File: config.mk
export PLATFORM = asap7
export DESIGN_NAME = craps_ctrl_flat
export DESIGN_NICKNAME = d
export VERILOG_FILES = /design/src/rtl/craps_ctrl_pkg.sv /design/src/rtl/craps_ctrl_if.sv /design/src/rtl/craps_ctrl_btn_fall.sv /design/src/rtl/craps_ctrl.sv /design/src/flat_wrapper.sv
export SDC_FILE = /design/constraint.sdc
export NUM_CORES = 1
export LEC_CHECK = 0
export BUFFER_PORTS_ARGS = -buffer_cell BUFx2_ASAP7_75t_R
export CORE_ASPECT_RATIO = 0.6
export CORE_MARGIN = 1
export CORE_UTILIZATION = 63
export CORNER = BC
export DETAILED_ROUTE_END_ITERATION = 12
export PLACE_DENSITY = 0.86
export SLEW_MARGIN = 20
export SYNTH_ARGS = -nofsm -noshare
export SYNTH_HDL_FRONTEND = slang
export SYNTH_SLANG_ARGS = --single-unit
export TNS_END_PERCENT = 1
File: constraint.sdc
# times in ps, capacitances in fF
create_clock -name mHz -period 703 [get_ports mHz]
set_clock_uncertainty 15 [all_clocks]
set_input_delay 35.15 -clock mHz [delete_from_list [all_inputs] [get_ports mHz]]
set_output_delay 35.15 -clock mHz [all_outputs]
set_load 5 [all_outputs]
File: src/rtl/craps_ctrl_pkg.sv
// Shared types and constants for the craps game sequencer (craps_ctrl).
// Optional roll counter enabled by defining CRAPS_ROLL_COUNT_EN.
package craps_pkg;

  typedef enum logic [2:0] {
    COME_OUT = 3'd0,
    POINT    = 3'd1,
    EVAL     = 3'd2,
    WIN      = 3'd3,
    LOSE     = 3'd4
  } state_t;

  localparam logic [3:0] SUM_NATURAL7  = 4'd7;
  localparam logic [3:0] SUM_NATURAL11 = 4'd11;
  localparam logic [3:0] SUM_CRAPS2    = 4'd2;
  localparam logic [3:0] SUM_CRAPS3    = 4'd3;
  localparam logic [3:0] SUM_CRAPS12   = 4'd12;

  localparam int DIE_MIN = 1;
  localparam int DIE_MAX = 6;

endpackage

File: src/rtl/craps_ctrl_if.sv
// Board-side signal bundle of the craps sequencer (craps_ctrl).
// roll_cnt exists only when CRAPS_ROLL_COUNT_EN is defined.
interface craps_ctrl_if
  import craps_pkg::*;
#(
  parameter int DIE_W = 3
);
  // Signalling: there is no valid/ready pair. rb/counter are sampled every
  // clock; every output is a registered level that changes only on a clock
  // edge. A roll result is presented on the edge where dbg_state leaves EVAL.
  logic [1:0]       rb;
  logic [DIE_W-1:0] counter;
  logic [DIE_W-1:0] dice1;
  logic [DIE_W-1:0] dice2;
  logic [3:0]       point;
  logic             win;
  logic             lose;
  logic             sel;
  logic             busy;
  state_t           dbg_state;
`ifdef CRAPS_ROLL_COUNT_EN
  logic [3:0]       roll_cnt;
`endif

  modport master (
    output rb, counter,
    input  dice1, dice2, point, win, lose, sel, busy, dbg_state
`ifdef CRAPS_ROLL_COUNT_EN
    , input roll_cnt
`endif
  );

  modport slave (
    input  rb, counter,
    output dice1, dice2, point, win, lose, sel, busy, dbg_state
`ifdef CRAPS_ROLL_COUNT_EN
    , output roll_cnt
`endif
  );

endinterface

File: src/rtl/craps_ctrl_btn_fall.sv
// Falling-edge (press) detector for one active-low debounced button.
// History resets to "released" so a button held through reset presses once.
module btn_fall (
  input  logic i_clk,
  input  logic i_rst,
  input  logic i_btn_n,
  output logic o_press
);

  logic r_prev;

  // Remember last cycle's button level; reset to released (1).
  always_ff @(posedge i_clk) begin
    if (i_rst) r_prev <= 1'b1;
    else       r_prev <= i_btn_n;
  end

  assign o_press = r_prev & ~i_btn_n;

endmodule

File: src/rtl/craps_ctrl.sv
// Craps game sequencer: captures one value per die per roll, applies
// come-out/point rules, drives win/lose, dice values and 7-seg digit select.
// Optional: define CRAPS_ROLL_COUNT_EN to add a saturating roll counter.
module craps_ctrl
  import craps_pkg::*;
#(
  parameter int SCAN_DIV = 25000,
  parameter int DIE_W    = 3
) (
  input logic          mHz,
  input logic          reset,
  craps_ctrl_if.slave  bus
);

  localparam int SCAN_W = (SCAN_DIV > 1) ? $clog2(SCAN_DIV) : 1;

  state_t           r_state, w_state_nxt;
  logic [DIE_W-1:0] r_dice1, r_dice2, w_dice1_nxt, w_dice2_nxt;
  logic [3:0]       r_point, w_point_nxt;
  logic             r_win, r_lose;
  logic [1:0]       r_captured, w_captured_nxt;
  logic [SCAN_W-1:0] r_scan_cnt;
  logic             r_sel;
  logic [1:0]       w_press;
  logic [DIE_W-1:0] w_die_val;
  logic [3:0]       w_sum;

  btn_fall u_fall0 (.i_clk(mHz), .i_rst(reset), .i_btn_n(bus.rb[0]), .o_press(w_press[0]));
  btn_fall u_fall1 (.i_clk(mHz), .i_rst(reset), .i_btn_n(bus.rb[1]), .o_press(w_press[1]));

  // Out-of-range counter values (0, 7) are forced to 1 so sums stay 2..12.
  always_comb begin
    w_die_val = bus.counter;
    if (bus.counter < DIE_W'(DIE_MIN) || bus.counter > DIE_W'(DIE_MAX))
      w_die_val = DIE_W'(DIE_MIN);
  end

  assign w_sum = 4'(r_dice1) + 4'(r_dice2);

  // Next-state and next-register logic for the game FSM.
  always_comb begin
    w_state_nxt    = r_state;
    w_dice1_nxt    = r_dice1;
    w_dice2_nxt    = r_dice2;
    w_point_nxt    = r_point;
    w_captured_nxt = r_captured;
    case (r_state)
      COME_OUT, POINT: begin
        if (r_captured == 2'b11) begin
          w_state_nxt    = EVAL;
          w_captured_nxt = 2'b00;
        end else begin
          if (w_press[0] && !r_captured[0]) begin
            w_dice1_nxt       = w_die_val;
            w_captured_nxt[0] = 1'b1;
          end
          if (w_press[1] && !r_captured[1]) begin
            w_dice2_nxt       = w_die_val;
            w_captured_nxt[1] = 1'b1;
          end
        end
      end
      EVAL: begin
        // point==0 marks the come-out phase; an established point is 4..10.
        if (r_point == 4'd0) begin
          if (w_sum == SUM_NATURAL7 || w_sum == SUM_NATURAL11)
            w_state_nxt = WIN;
          else if (w_sum == SUM_CRAPS2 || w_sum == SUM_CRAPS3 || w_sum == SUM_CRAPS12)
            w_state_nxt = LOSE;
          else begin
            w_point_nxt = w_sum;
            w_state_nxt = POINT;
          end
        end else begin
          if (w_sum == r_point)           w_state_nxt = WIN;
          else if (w_sum == SUM_NATURAL7) w_state_nxt = LOSE;
          else                            w_state_nxt = POINT;
        end
      end
      WIN, LOSE: begin
        // A press here only starts a new game; it is not a roll.
        if (|w_press) begin
          w_state_nxt = COME_OUT;
          w_dice1_nxt = '0;
          w_dice2_nxt = '0;
          w_point_nxt = 4'd0;
        end
      end
      default: w_state_nxt = COME_OUT;
    endcase
  end

  // Game state and result registers.
  always_ff @(posedge mHz) begin
    if (reset) begin
      r_state    <= COME_OUT;
      r_dice1    <= '0;
      r_dice2    <= '0;
      r_point    <= 4'd0;
      r_win      <= 1'b0;
      r_lose     <= 1'b0;
      r_captured <= 2'b00;
    end else begin
      r_state    <= w_state_nxt;
      r_dice1    <= w_dice1_nxt;
      r_dice2    <= w_dice2_nxt;
      r_point    <= w_point_nxt;
      r_win      <= (w_state_nxt == WIN);
      r_lose     <= (w_state_nxt == LOSE);
      r_captured <= w_captured_nxt;
    end
  end

  // Display scan: toggle the digit select every SCAN_DIV cycles.
  always_ff @(posedge mHz) begin
    if (reset) begin
      r_scan_cnt <= '0;
      r_sel      <= 1'b0;
    end else if (r_scan_cnt == SCAN_W'(SCAN_DIV - 1)) begin
      r_scan_cnt <= '0;
      r_sel      <= ~r_sel;
    end else begin
      r_scan_cnt <= r_scan_cnt + 1'b1;
    end
  end

`ifdef CRAPS_ROLL_COUNT_EN
  logic [3:0] r_roll_cnt;

  // Count evaluated rolls per game, saturating at 15.
  always_ff @(posedge mHz) begin
    if (reset)
      r_roll_cnt <= 4'd0;
    else if ((r_state == WIN || r_state == LOSE) && w_state_nxt == COME_OUT)
      r_roll_cnt <= 4'd0;
    else if (w_state_nxt == EVAL && r_state != EVAL && r_roll_cnt != 4'd15)
      r_roll_cnt <= r_roll_cnt + 4'd1;
  end

  assign bus.roll_cnt = r_roll_cnt;
`endif

  assign bus.dice1     = r_dice1;
  assign bus.dice2     = r_dice2;
  assign bus.point     = r_point;
  assign bus.win       = r_win;
  assign bus.lose      = r_lose;
  assign bus.sel       = r_sel;
  assign bus.busy      = r_captured[0] ^ r_captured[1];
  assign bus.dbg_state = r_state;

endmodule

File: src/flat_wrapper.sv
// flat-port wrapper written by rule: the top's interface ports become plain ports
module craps_ctrl_flat import craps_pkg::*;
#(
  parameter int SCAN_DIV = 25000,
  parameter int DIE_W    = 3
)
  (mHz, reset, bus_rb, bus_counter, bus_dice1, bus_dice2, bus_point, bus_win, bus_lose, bus_sel, bus_busy, bus_dbg_state);
  craps_ctrl_if #(.DIE_W(DIE_W)) bus_i ();
  input logic mHz;
  input logic reset;
  input wire logic [$bits(bus_i.rb)-1:0] bus_rb;
  input wire logic [$bits(bus_i.counter)-1:0] bus_counter;
  output wire logic [$bits(bus_i.dice1)-1:0] bus_dice1;
  output wire logic [$bits(bus_i.dice2)-1:0] bus_dice2;
  output wire logic [$bits(bus_i.point)-1:0] bus_point;
  output wire logic [$bits(bus_i.win)-1:0] bus_win;
  output wire logic [$bits(bus_i.lose)-1:0] bus_lose;
  output wire logic [$bits(bus_i.sel)-1:0] bus_sel;
  output wire logic [$bits(bus_i.busy)-1:0] bus_busy;
  output wire logic [$bits(bus_i.dbg_state)-1:0] bus_dbg_state;
  assign bus_i.rb = bus_rb;
  assign bus_i.counter = bus_counter;
  assign bus_dice1 = bus_i.dice1;
  assign bus_dice2 = bus_i.dice2;
  assign bus_point = bus_i.point;
  assign bus_win = bus_i.win;
  assign bus_lose = bus_i.lose;
  assign bus_sel = bus_i.sel;
  assign bus_busy = bus_i.busy;
  assign bus_dbg_state = bus_i.dbg_state;
  craps_ctrl #(.SCAN_DIV(SCAN_DIV), .DIE_W(DIE_W)) u_core (.mHz(mHz), .reset(reset), .bus(bus_i));
endmodule
After elaboration in Yosys (flattened, before gate mapping). Index checks and enable logic that the tools add are counted.

Bits of input ports: 7. Word-level logic and storage cells: 90. Output and inout bits: 17. Bits in registers: 35.

Add/sub/neg operators: 2. Bitwise logic cells: 6. Multiplexer cells: 24. Equality and inequality tests: 21. Reduce and logical (&&, ||, !) cells: 23. $lt $le $gt $ge: 2.

Operator list (number): 2-to-1 mux 3 bit (13); 2-to-1 mux 4 bit (4); adder 15 x 1 -> 15 bit, second input constant (1); == test 15 bit, second input constant (1); one-hot mux 3 bit (2 select lines) (2); == test 3 x 2 -> 1 bit, second input constant (3); one-hot mux 3 bit (3 select lines) (1); == test 4 x 2 -> 1 bit, second input constant (2); == test 4 bit, second input constant (2); inequality test 2 x 1 -> 1 bit, second input constant (4); one-hot mux 4 bit (2 select lines) (1); AND reduction 4 bit (2); nonzero test 2 bit (4); OR reduction 2 bit (4); == test 3 bit, second input constant (2); inequality test 2 bit, second input constant (3); AND reduction 5 bit (1); adder 3 x 3 -> 4 bit (1); == test 4 x 3 -> 1 bit, second input constant (1); == test 4 bit (1); logical NOT 4 bit (1); logical OR 1 bit (4); AND reduction 2 bit (2); == test 3 x 1 -> 1 bit, second input constant (1); other kinds (11) (17).

Depth between registers and ports, before layout. Gate-level depths: netlist (run 1).

Word-level depth: 9. Mapped depth: 9. Mapped depth without buffers: 8.

Hierarchy. A second synthesis (run 1) with hierarchy kept.

Cell total of the unflattened synthesis: 217. Area, all modules: 27.483 um^2.

Modules (own cells, without submodules): craps_ctrl (area each 26.375 um^2, sequential area each 9.331 um^2, times used 1, cells an instance 211); btn_fall (area each 0.554 um^2, sequential area each 0.292 um^2, times used 2, cells an instance 3).

Least setup slack after synthesis (run 1). No wires, ideal clock.

Kind: register to register. Start point: reg u_core.r_dice2[0], in the netlist u_core.bus.dice2[0]. End point: reg u_core.r_point[0], in the netlist u_core.bus.point[0]. Path slack: 414.0 ps. Path buffers: 1. Setup time: 13.9 ps. Data arrival time: 260.1 ps. Required time: 674.1 ps. Stages on the path, launching flop included: 10. Clock period less this slack: 289.0 ps. Cells stage by stage: DFFHQNx1 BUFx2 OR2x2 FAx1 INVx1 OR5x1 NOR3x1 OR3x1 OR5x1 OAI21x1.

Longest elaborated chain between the ends: 6. Elaborated cells on any way between the ends: 16. Those cells by class: add/sub (1); eq/ne (7); mux (4); reduce/logical (4).

RTL lines: start: declaration (line craps_ctrl.sv:18) `logic [DIE_W-1:0] r_dice1, r_dice2, w_dice1_nxt, w_dice2_nxt;`; start signal: assignment (line craps_ctrl.sv:106) `r_dice2 <= w_dice2_nxt;`; adder 3 x 3 -> 4 bit (*) (line craps_ctrl.sv:38) `assign w_sum = 4'(r_dice1) + 4'(r_dice2);`; == test 4 x 2 -> 1 bit (line craps_ctrl.sv:68) `else if (w_sum == SUM_CRAPS2 || w_sum == SUM_CRAPS3 || w_sum == SUM_CRAPS12)`; logical OR 1 bit (2 in a row) (line craps_ctrl.sv:68); inequality test 2 bit (no source line); AND reduction 5 bit (no source line); end signal: assignment (line craps_ctrl.sv:107) `r_point <= w_point_nxt;`; end: declaration (line craps_ctrl.sv:19) `logic [3:0] r_point, w_point_nxt;`.

Every way passes the cells marked *; elsewhere a longest branch is shown, timed or not. The select of a mux whose other input is x is not followed. A chain may end at the register's enable or synchronous reset.

Worst setup path after layout (run 1).
Start point: reg u_core.r_dice2[0], in the netlist u_core.bus.dice2[0]. End point: reg u_core.r_point[1], in the netlist u_core.bus.point[1].

Same word-level chain as after synthesis.

==> results of run 1 <==
==> synthesized netlist by cell type (all sizes together) <==
cell type,number,area [um2]
FA,1,0.2041
AND3,15,1.312
DFFHQN,34,9.914
OA31,3,0.6561
AOI21,9,1.050
OR3,21,1.910
NOR2,9,0.7873
AND5,4,0.4666
OR5,7,0.8165
BUF,8,0.5832
AND4,6,0.6124
OR4,5,0.5103
AO32,1,0.1166
NOR3,2,0.3208
NAND2,14,1.225
OAI21,12,1.400
XOR2,6,0.9623
AO21,4,0.3499
OA21,6,0.6124
INV,25,1.094
XNOR2,7,1.137
OR2,19,1.720
AND2,7,0.6124
==> sequential cells by signal, summed over array words and instances (netlist names), 2 cells and up <==
register              cells
u_core.r_scan_cnt        15
u_core.bus.dbg_state      2
u_core.bus.point          4
u_core.r_captured         2
u_core.bus.dice2          3
u_core.bus.dice1          3
==> metal layers <==
metal  part of all wire  track usage
M2                 0.46       0.2074
M3                 0.41       0.1338
M4                 0.10      0.03629
M5                0.025      0.01788
M6                    0            0
M7                    0            0
==> worst min path at each step <==
stage	from	endpoint	cells past startpoint	slack (ps)
after floorplan	bus_rb[0]	u_core.u_fall0.r_prev$_SDFF_PP1_	1	25
after global placement	u_core.r_scan_cnt[9]$_SDFF_PP0_	u_core.r_scan_cnt[9]$_SDFF_PP0_	2	32
after detailed placement	u_core.r_scan_cnt[4]$_SDFF_PP0_	u_core.r_scan_cnt[4]$_SDFF_PP0_	2	32
after CTS	bus_counter[2]	u_core.bus.dice1[2]$_SDFFE_PP0P_	4	7
after global routing	bus_counter[2]	u_core.bus.dice2[2]$_SDFFE_PP0P_	4	8
final	bus_counter[2]	u_core.bus.dice1[2]$_SDFFE_PP0P_	4	8
==> stage by stage <==
step                power (mW)    util  setup slack (ps)  instance area, um2
floorplan               0.1054       -             414.0               28.37
CTS                     0.1429  0.7463             391.4               31.14
finish                  0.1426  0.7463             390.4               31.14
detailed placement      0.1095  0.7313             394.3               30.52
global placement        0.1093  0.7313             399.4               30.52
global route            0.1461  0.7463             380.8               31.14
==> logic make-up (layout without fill, tap and decap cells) <==
logic type / Yosys count / in the layout / share of synthesized area
AOI/OAI and AO/OA: 35 / 35 / 0.1475
xor gates and xnor gates: 13 / 13 / 0.07400
adders and majority gates: 1 / 1 / 0.007194
buffers and inverters: 33 / 56 / 0.05910
DFF: 34 / 34 / 0.3494
and+or+nand+nor: 109 / 109 / 0.3628
==> worst register-to-register path, stage by stage (launching register included) <==
cell      delay, ps
DFFHQNx1         56
OR2x2            27
FAx1             61
INVx1            28
OR5x1            24
NOR3x1           12
OR3x1            34
OR5x1            39
OAI21x1           7
==> cell usage in the layout, fill, tap and decap left out, types with 6 or more instances in the layout <==
| master | synthesis | layout |
|---|---|---|
| OA21x2 | 6 | 6 |
| AOI21x1 | 9 | 9 |
| AND3x1 | 15 | 15 |
| OR2x2 | 17 | 17 |
| AND4x1 | 6 | 6 |
| XNOR2x2 | 6 | 6 |
| OR5x1 | 7 | 7 |
| OAI21x1 | 12 | 12 |
| OR3x1 | 18 | 18 |
| NOR2x1 | 9 | 9 |
| XOR2x2 | 6 | 6 |
| AND2x2 | 7 | 7 |
| NAND2x1 | 14 | 14 |
| DFFHQNx1 | 34 | 34 |
| BUFx2 | 8 | 30 |
| INVx1 | 25 | 25 |
==> where the power goes <==
group	internal [mW]	total [mW]	switching [mW]
registers	0.0752	0.0790	0.00378
clock network	0.0130	0.0356	0.0226
logic	0.0133	0.0279	0.0146
total	0.102	0.143	0.0409
==> area by class of cell <==
type                       instances  share of cell area
timing repair buffer              25             0.05852
sequential                        34              0.3184
tap                               36             0.03371
clock buffer                       6             0.01545
multi-input combinational        158              0.5389
inverter                          25             0.03511
==> impl_metrics.json, run 1 <==
{
  "postRouteAntennaNets": 0,
  "rsz0062_at_grt": "false",
  "hold_class": "in2reg",
  "fin_crit_ps": 312.6,
  "die_area_um2": 76.75,
  "worstSetupEndpointType": "register",
  "wl_m3_um": 193,
  "cpLargestDelayFamily": "simple AND/OR/NAND/NOR gates",
  "cts.reportedPaths.clkPinSlew_ps": 21,
  "row_count": 18,
  "hold_ws_ps": 7.782,
  "grt_max_degree": 24,
  "via_count": 1983,
  "n_fill_cell": 208,
  "grt_overflow_total": 0,
  "grt_usage": 0.08046,
  "maxCapViolCount": 0,
  "start_util": 0.6800,
  "rrSetupSlack_ps": 390,
  "m2Wirelength_um": 215,
  "p_per_area_mw_per_mm2": 4578,
  "cts_setup_buffers": 0,
  "multi_input_comb_area_um2": 16.78,
  "synth-seq-cells": 34,
  "cts_root_buf": "BUFx2",
  "status": "complete, no violations",
  "crit_path_start": "u_core.bus.dice2[0]$_SDFFE_PP0P_",
  "hold_violations": 0,
  "initialDrtViolationCount": 69,
  "syn_avg_cell_area_um2": 0.1261,
  "worstPathRequired_ps": 714,
  "synth_cells": 225,
  "cts_sinks": 34,
  "max_freq_ghz": 3.199,
  "max_stage_delay_ps": 61,
  "crit_top_cell": "OR5x1",
  "port-buffer-count": 23,
  "area_delta_synth_final_pct": 9.762,
  "total_leakage_power_nw": 20.41,
  "path_depth": 8,
  "ys_seq_area_frac": 0.3494,
  "place_congestion": 0.5529,
  "ioPinCount": 24,
  "ff_latch_area_um2": 9.914,
  "synth.distinct_cells": 27,
  "startpoint_type": "register",
  "stdcell_count": 284,
  "route.detailed.vias_per_inst": 6.982,
  "setup_viol": 0,
  "ctsResizeCount": 0,
  "nets": 257,
  "cpMaxStageDelayCell": "FAx1",
  "coreArea_um2": 41.73,
  "finalCritPeriodShare": 0.4446,
  "drt_first_pass_iters": 4,
  "drcViolationCount": 0,
  "wl_per_cell_um": 1.658,
  "tritoncts": "done",
  "drv_slew": 0,
  "die_w_um": 10.66,
  "ctsHoldBuffers": 2,
  "worstSetupPathType": "reg2reg",
  "path_max_fanout": 7,
  "drive_gt1_frac": 0.3266,
  "slew_headroom": 0.7565,
  "r2r-start": "u_core.bus.dice2[0]$_SDFFE_PP0P_",
  "path_cells": "OR2x2 > FAx1 > INVx1 > OR5x1 > NOR3x1 > OR3x1 > OR5x1 > OAI21x1",
  "cts.path.max_buffers": 2,
  "syn-num-nets": 233,
  "r2r_cells": 8,
  "diodes": 0,
  "irDropWorstVdd_mv": 1.258,
  "cts_inserted_buffers": 5,
  "worstMarginPinSlew_ps": 77.91,
  "clock_latency_ps": 37,
  "place_hpwl_um": 372.5,
  "grt_pass1_vias": 1729,
  "htree_levels": 2,
  "routed-wl-m4_um": 49,
  "placedCellCount": 276,
  "crit_end": "u_core.bus.point[1]$_SDFFE_PP0P_",
  "finalSetupTns_ps": 0,
  "critPathBufInv": 1,
  "worstPathArrival_ps": 324,
  "ys_warn_count": 1,
  "die_h_um": 7.198,
  "worst_r2r_endpoint": "u_core.bus.point[1]$_SDFFE_PP0P_",
  "wl_um": 471,
  "syn_area_um2": 28.37,
  "grt_pass1_wl_um": 782
}
Power figures use the tool's default switching activity.
==> run 2, diff against run 1 <==
--- a/config.mk
+++ b/config.mk
@@ -5,13 +5,14 @@
 export SDC_FILE = /design/constraint.sdc
 export NUM_CORES = 1
 export LEC_CHECK = 0
+export ABC_AREA = 1
 export BUFFER_PORTS_ARGS = -buffer_cell BUFx2_ASAP7_75t_R
 export CORE_ASPECT_RATIO = 0.6
 export CORE_MARGIN = 1
-export CORE_UTILIZATION = 63
+export CORE_UTILIZATION = 59
 export CORNER = BC
 export DETAILED_ROUTE_END_ITERATION = 12
-export PLACE_DENSITY = 0.86
+export PLACE_DENSITY = 0.81
 export SLEW_MARGIN = 20
 export SYNTH_ARGS = -nofsm -noshare
 export SYNTH_HDL_FRONTEND = slang
==> constraint.sdc (replaced) <==
# times in ps, capacitances in fF
create_clock -name mHz -period 318 [get_ports mHz]
set_clock_uncertainty 15 [all_clocks]
set_input_delay 15.9 -clock mHz [delete_from_list [all_inputs] [get_ports mHz]]
set_output_delay 15.9 -clock mHz [all_outputs]
set_load 5 [all_outputs]
==> run 2 against run 1 <==
Net effect:
- total power rose to 3.1 times the previous value
- worst hold slack got worse by 6.2 ps
- setup slack got worse by 350 ps
- largest cell class unchanged
==> impl_metrics.json, run 2 <==
{
  "worstMarginPinSlew_ps": 63.87,
  "syn-num-nets": 271,
  "drcViolationCount": 0,
  "place_congestion": 0.5639,
  "postRouteAntennaNets": 0,
  "synth_area_leaders": "DFFHQNx1, NAND2x1, AOI21x1, INVx1, NOR2x1",
  "worstPathRequired_ps": 330,
  "clockPowerShare": 0.343,
  "grt_overflow_total": 0,
  "synth_most_common_cell": "INVx1",
  "row_count": 20,
  "grt_pass1_wl_um": 872,
  "top_layer": "M5",
  "wl_per_cell_um": 1.499,
  "grt_usage": 0.07847,
  "synth.distinct_cells": 27,
  "rsz0062_at_grt": "false",
  "synthTopCellsByCount": "INVx1, DFFHQNx1, NAND2x1, NOR2x1, AOI21x1",
  "syn_area_um2": 31.09,
  "n_fill_cell": 275,
  "final_common_cell": "INVx1",
  "route.detailed.vias_per_inst": 6.299,
  "synthArstFlopShare": 0,
  "wl_m3_um": 200,
  "synth.largest_area_cell": "DFFHQNx1",
  "syn_avg_cell_area_um2": 0.1182,
  "htree_levels": 2,
  "cts.path.max_buffers": 2,
  "maxCapViolCount": 0,
  "ys_warn_count": 1,
  "hold_class": "in2reg",
  "start_util": 0.6162,
  "fin_crit_ps": 280.9,
  "placedCellCount": 323,
  "pre_cts_slack_ps": -0.06539,
  "wl_um": 511,
  "die_h_um": 7.622,
  "synth_cells": 263,
  "irDropWorstVdd_mv": 3.997,
  "nets": 308,
  "finalSetupTns_ps": 0,
  "drv_slew": 0,
  "setup_viol": 0,
  "timing.final.ws_setup_ps": 37.08,
  "synth_flop_cell": "DFFHQNx1",
  "cts_sinks": 34,
  "grt_pass1_vias": 1951,
  "cts.reportedPaths.clkPinSlew_ps": 26,
  "place_hpwl_um": 417.7,
  "sw_frac_of_total": 0.2983,
  "m2Wirelength_um": 240,
  "grt_max_degree": 12,
  "max_freq_ghz": 3.560,
  "p_per_area_mw_per_mm2": 12380,
  "ctsResizeCount": 0,
  "die_w_um": 11.37,
  "worstSetupPathType": "reg2reg",
  "tritoncts": "done",
  "area_delta_synth_final_pct": 14.26,
  "worstPathArrival_ps": 293,
  "drt_first_pass_iters": 3,
  "ff_latch_area_um2": 9.914,
  "routed-wl-m4_um": 63,
  "total_leakage_power_nw": 22.31,
  "clock_latency_ps": 39,
  "finalCritPeriodShare": 0.8834,
  "final_cell_mix": "INVx1, BUFx2, DFFHQNx1, NAND2x1, NOR2x1",
  "hold_ws_ps": 1.541,
  "largest_reg_flops": 15,
  "cts_root_buf": "BUFx2",
  "power_mw": 0.4397,
  "status": "complete, no violations",
  "port-buffer-count": 23,
  "drive_gt1_frac": 0.2757,
  "top_register": "u_core.r_scan_cnt",
  "p_int_mw": 0.3086,
  "path_max_fanout": 4,
  "comb_power_share": 0.259,
  "cts_inserted_buffers": 5,
  "stdcell_count": 341,
  "ys_seq_area_frac": 0.3189,
  "multi_input_comb_area_um2": 18.11,
  "hold_violations": 0,
  "coreArea_um2": 50.45,
  "ioPinCount": 24,
  "seq_power_share": 0.398,
  "synth-seq-cells": 34,
  "die_area_um2": 86.66,
  "initialDrtViolationCount": 42,
  "slew_headroom": 0.8004,
  "startpoint_type": "register",
  "synth_top_area_frac": 0.3189,
  "via_count": 2148,
  "diodes": 0,
  "p_sw_mw": 0.1312,
  "worstSetupEndpointType": "register"
}
## run 2: repair_timing
item / 4_1_cts / 5_1_grt
hold buffers: 8 / 0
setup endpoints to repair: 0 / 6
setup buffers: 0 / 2
endpoints found under the hold margin: 11 / 0
## run 2: power by group through the flow
| stage | logic (mW) | registers, mW | clock network, mW |
|---|---|---|---|
| floorplan | 0.0963 | 0.181 | 0 |
| global placement | 0.109 | 0.181 | 0 |
| detailed placement | 0.110 | 0.182 | 0 |
| CTS | 0.112 | 0.175 | 0.150 |
| global route | 0.119 | 0.176 | 0.156 |
| finish | 0.114 | 0.175 | 0.151 |
## run 2: logic make-up after synthesis
logic type / Yosys count / share of synthesized area
buffers and inverters: 61 / 0.09850
and+or+nand+nor: 103 / 0.3241
AOI/OAI and AO/OA: 53 / 0.1947
DFF: 34 / 0.3189
adders and majority gates: 1 / 0.006567
xor gates and xnor gates: 11 / 0.05722
## run 2: layer usage
metal | GRT usage | up-vias
M3 | 0.1209 | 119
M2 | 0.2173 | 1113
M6 | 0 | 0
M5 | 0.01533 | 0
M1 | - | 903
M7 | 0 | -
M4 | 0.03604 | 13
## run 2: final cells by class
type,instances,share of cell area
Timing Repair Buffer,37,0.07841
Tap cell,40,0.03284
Sequential cell,34,0.2791
Inverter,54,0.06732
Multi-Input combinational cell,168,0.5099
Clock buffer,8,0.03243
## run 2: final timing paths
check	startpoint	end	slack, ps	depth (start not counted)
max reg2reg	u_core.bus.dice1[0]$_SDFFE_PP0P_	u_core.bus.point[3]$_SDFFE_PP0P_	37	11
max	u_core.bus.dice1[0]$_SDFFE_PP0P_	u_core.bus.point[3]$_SDFFE_PP0P_	37	11
min	reset	u_core.u_fall0.r_prev$_SDFF_PP1_	2	4
min reg2reg	u_core.r_scan_cnt[13]$_SDFF_PP0_	u_core.r_scan_cnt[13]$_SDFF_PP0_	30	2
## run 2: worst max-delay path: stages (launching register included)
cell,delay (ps)
DFFHQNx1,43
NOR2x1,13
INVx1,11
FAx1,35
INVx1,24
XOR2x2,38
NAND2x2,10
NAND2x1,17
NOR2x1,15
AOI21x1,25
NAND3x1,12
AOI21x1,11
## run 2: metrics by stage
stage / cell area, um2 / util
floorplan: 31.08 / -
global placement: 33.61 / 0.6662
detailed placement: 33.61 / 0.6662
CTS: 35.34 / 0.7006
global route: 35.52 / 0.7040
finish: 35.52 / 0.7040
==> run 3, diff against run 2 <==
--- a/config.mk
+++ b/config.mk
@@ -12,7 +12,7 @@
 export CORE_UTILIZATION = 59
 export CORNER = BC
 export DETAILED_ROUTE_END_ITERATION = 12
-export PLACE_DENSITY = 0.81
+export PLACE_DENSITY = 0.77
 export SLEW_MARGIN = 20
 export SYNTH_ARGS = -nofsm -noshare
 export SYNTH_HDL_FRONTEND = slang
==> run 3 against run 2 <==
Net effect:
- global-route usage shrank 0.15 points
- clock-buffer cell count decreased by 1
- routed wire length is 0.39% lower
- register-to-register slack lost 11 ps
- final cell count down 0.88%
- largest power group unchanged
==> impl_metrics.json, run 3 (synthesized netlist as in run 2, its figures left out) <==
{
  "final_common_cell": "INVx1",
  "worstPathRequired_ps": 330,
  "drive_gt1_frac": 0.2685,
  "grt_pass1_vias": 1956,
  "ioPinCount": 24,
  "die_h_um": 7.622,
  "largest_reg_flops": 15,
  "cts_sinks": 34,
  "wl_per_cell_um": 1.506,
  "drcViolationCount": 0,
  "slew_headroom": 0.7950,
  "crit_end": "u_core.bus.point[1]$_SDFFE_PP0P_",
  "timing.final.ws_setup_ps": 25.63,
  "place_hpwl_um": 409.5,
  "grt_max_degree": 12,
  "cts_setup_buffers": 0,
  "finalCritPeriodShare": 0.9194,
  "crit_path_start": "u_core.bus.dice1[0]$_SDFFE_PP0P_",
  "placedCellCount": 320,
  "worstSetupEndpointType": "register",
  "cts_inserted_buffers": 5,
  "ctsResizeCount": 0,
  "cts.reportedPaths.clkPinSlew_ps": 24,
  "initialDrtViolationCount": 31,
  "clock_latency_ps": 38,
  "status": "complete, no violations",
  "total_leakage_power_nw": 21.26,
  "drt_first_pass_iters": 2,
  "r2r_cells": 11,
  "wl_um": 509,
  "postRouteAntennaNets": 0,
  "fin_util": 0.6870,
  "via_count": 2144,
  "diodes": 0,
  "worst_r2r_endpoint": "u_core.bus.point[1]$_SDFFE_PP0P_",
  "hold_violations": 0,
  "drv_slew": 0,
  "ctsHoldBuffers": 10,
  "start_util": 0.6162,
  "row_count": 20,
  "top_register": "u_core.r_scan_cnt",
  "worstPathArrival_ps": 304,
  "pre_cts_slack_ps": 27.84,
  "fin_crit_ps": 292.4,
  "r2r-start": "u_core.bus.dice1[0]$_SDFFE_PP0P_",
  "hold_class": "in2reg",
  "place_congestion": 0.5826,
  "maxCapViolCount": 0,
  "rrSetupSlack_ps": 26,
  "finalSetupTns_ps": 0,
  "htree_levels": 2,
  "port-buffer-count": 23,
  "cts.path.max_buffers": 2,
  "n_fill_cell": 301,
  "p_per_area_mw_per_mm2": 10740,
  "place_area_um2": 33.34,
  "route.detailed.vias_per_inst": 6.343,
  "power_mw": 0.3721,
  "irDropWorstVdd_mv": 3.511,
  "die_w_um": 11.37,
  "grt_pass1_wl_um": 863,
  "hold_ws_ps": 7.647,
  "stdcell_count": 338,
  "max_freq_ghz": 3.420,
  "worstSetupPathType": "reg2reg",
  "path_max_fanout": 5,
  "cts_root_buf": "BUFx2",
  "setup_viol": 0,
  "grt_usage": 0.07701,
  "coreArea_um2": 50.45,
  "area_delta_synth_final_pct": 11.49,
  "grt_overflow_total": 0,
  "design_area_um2": 34.66,
  "tritoncts": "done",
  "final_cell_mix": "INVx1, BUFx2, DFFHQNx1, NAND2x1, NOR2x1",
  "nets": 305,
  "rsz0062_at_grt": "false",
  "startpoint_type": "register",
  "worstMarginPinSlew_ps": 65.59,
  "die_area_um2": 86.66
}
-- run 3: cell types whose count changed in the layout (fill, tap and decap cells not counted) --
cell / previous run / this run
BUFx12: 1 / 0
BUFx2: 36 / 40
BUFx24: 1 / 0
BUFx3: 6 / 1
BUFx4f: 1 / 0
INVx3: 1 / 2
-- run 3: worst max-delay path, stage by stage (launching register included) --
cell	delay, ps
DFFHQNx1	55
NOR2x1	18
INVx1	13
FAx1	28
INVx1	25
XOR2x2	38
NAND2x2	10
NAND2x1	17
NOR2x1	15
AOI21x1	25
NAND3x1	12
AOI21x1	10
-- run 3: power breakdown --
part           total, mW  switching, mW  internal (mW)
Combinational      0.108         0.0612         0.0464
Sequential         0.178         0.0100          0.168
Clock             0.0869         0.0559         0.0309
-- run 3: worst min path at each step --
stage               cells past startpoint                                to      startpoint
floorplan                               2  u_core.u_fall0.r_prev$_SDFF_PP1_       bus_rb[0]
global route                            3  u_core.bus.dice1[2]$_SDFFE_PP0P_  bus_counter[2]
detailed placement                      3  u_core.u_fall0.r_prev$_SDFF_PP1_       bus_rb[0]
global placement                        3  u_core.u_fall0.r_prev$_SDFF_PP1_       bus_rb[0]
finish                                  3  u_core.bus.dice1[2]$_SDFFE_PP0P_  bus_counter[2]
CTS                                     3  u_core.bus.dice1[2]$_SDFFE_PP0P_  bus_counter[2]
-- run 3: routing by layer --
| metal | global-route usage | share of wire | vias to the layer above | routed length (um) |
|---|---|---|---|---|
| M1 | - | - | 897 | - |
| M2 | 0.2147 | 0.49 | 1117 | 251 |
| M3 | 0.1212 | 0.38 | 111 | 193 |
| M4 | 0.03414 | 0.11 | 19 | 57 |
| M5 | 0.01088 | 0.014 | 0 | 7 |
| M6 | 0 | 0 | 0 | 0 |
| M7 | 0 | 0 | - | 0 |
-- run 3: final cells by class --
| class | count | area (um2) | area share |
|---|---|---|---|
| Multi-Input combinational cell | 168 | 18.11 | 0.5225 |
| Sequential cell | 34 | 9.914 | 0.2861 |
| Timing Repair Buffer | 34 | 2.493 | 0.07194 |
| Inverter | 54 | 2.391 | 0.06899 |
| Tap cell | 40 | 1.166 | 0.03366 |
| Clock buffer | 7 | 0.5103 | 0.01472 |
| Clock inverter | 1 | 0.07290 | 0.002103 |
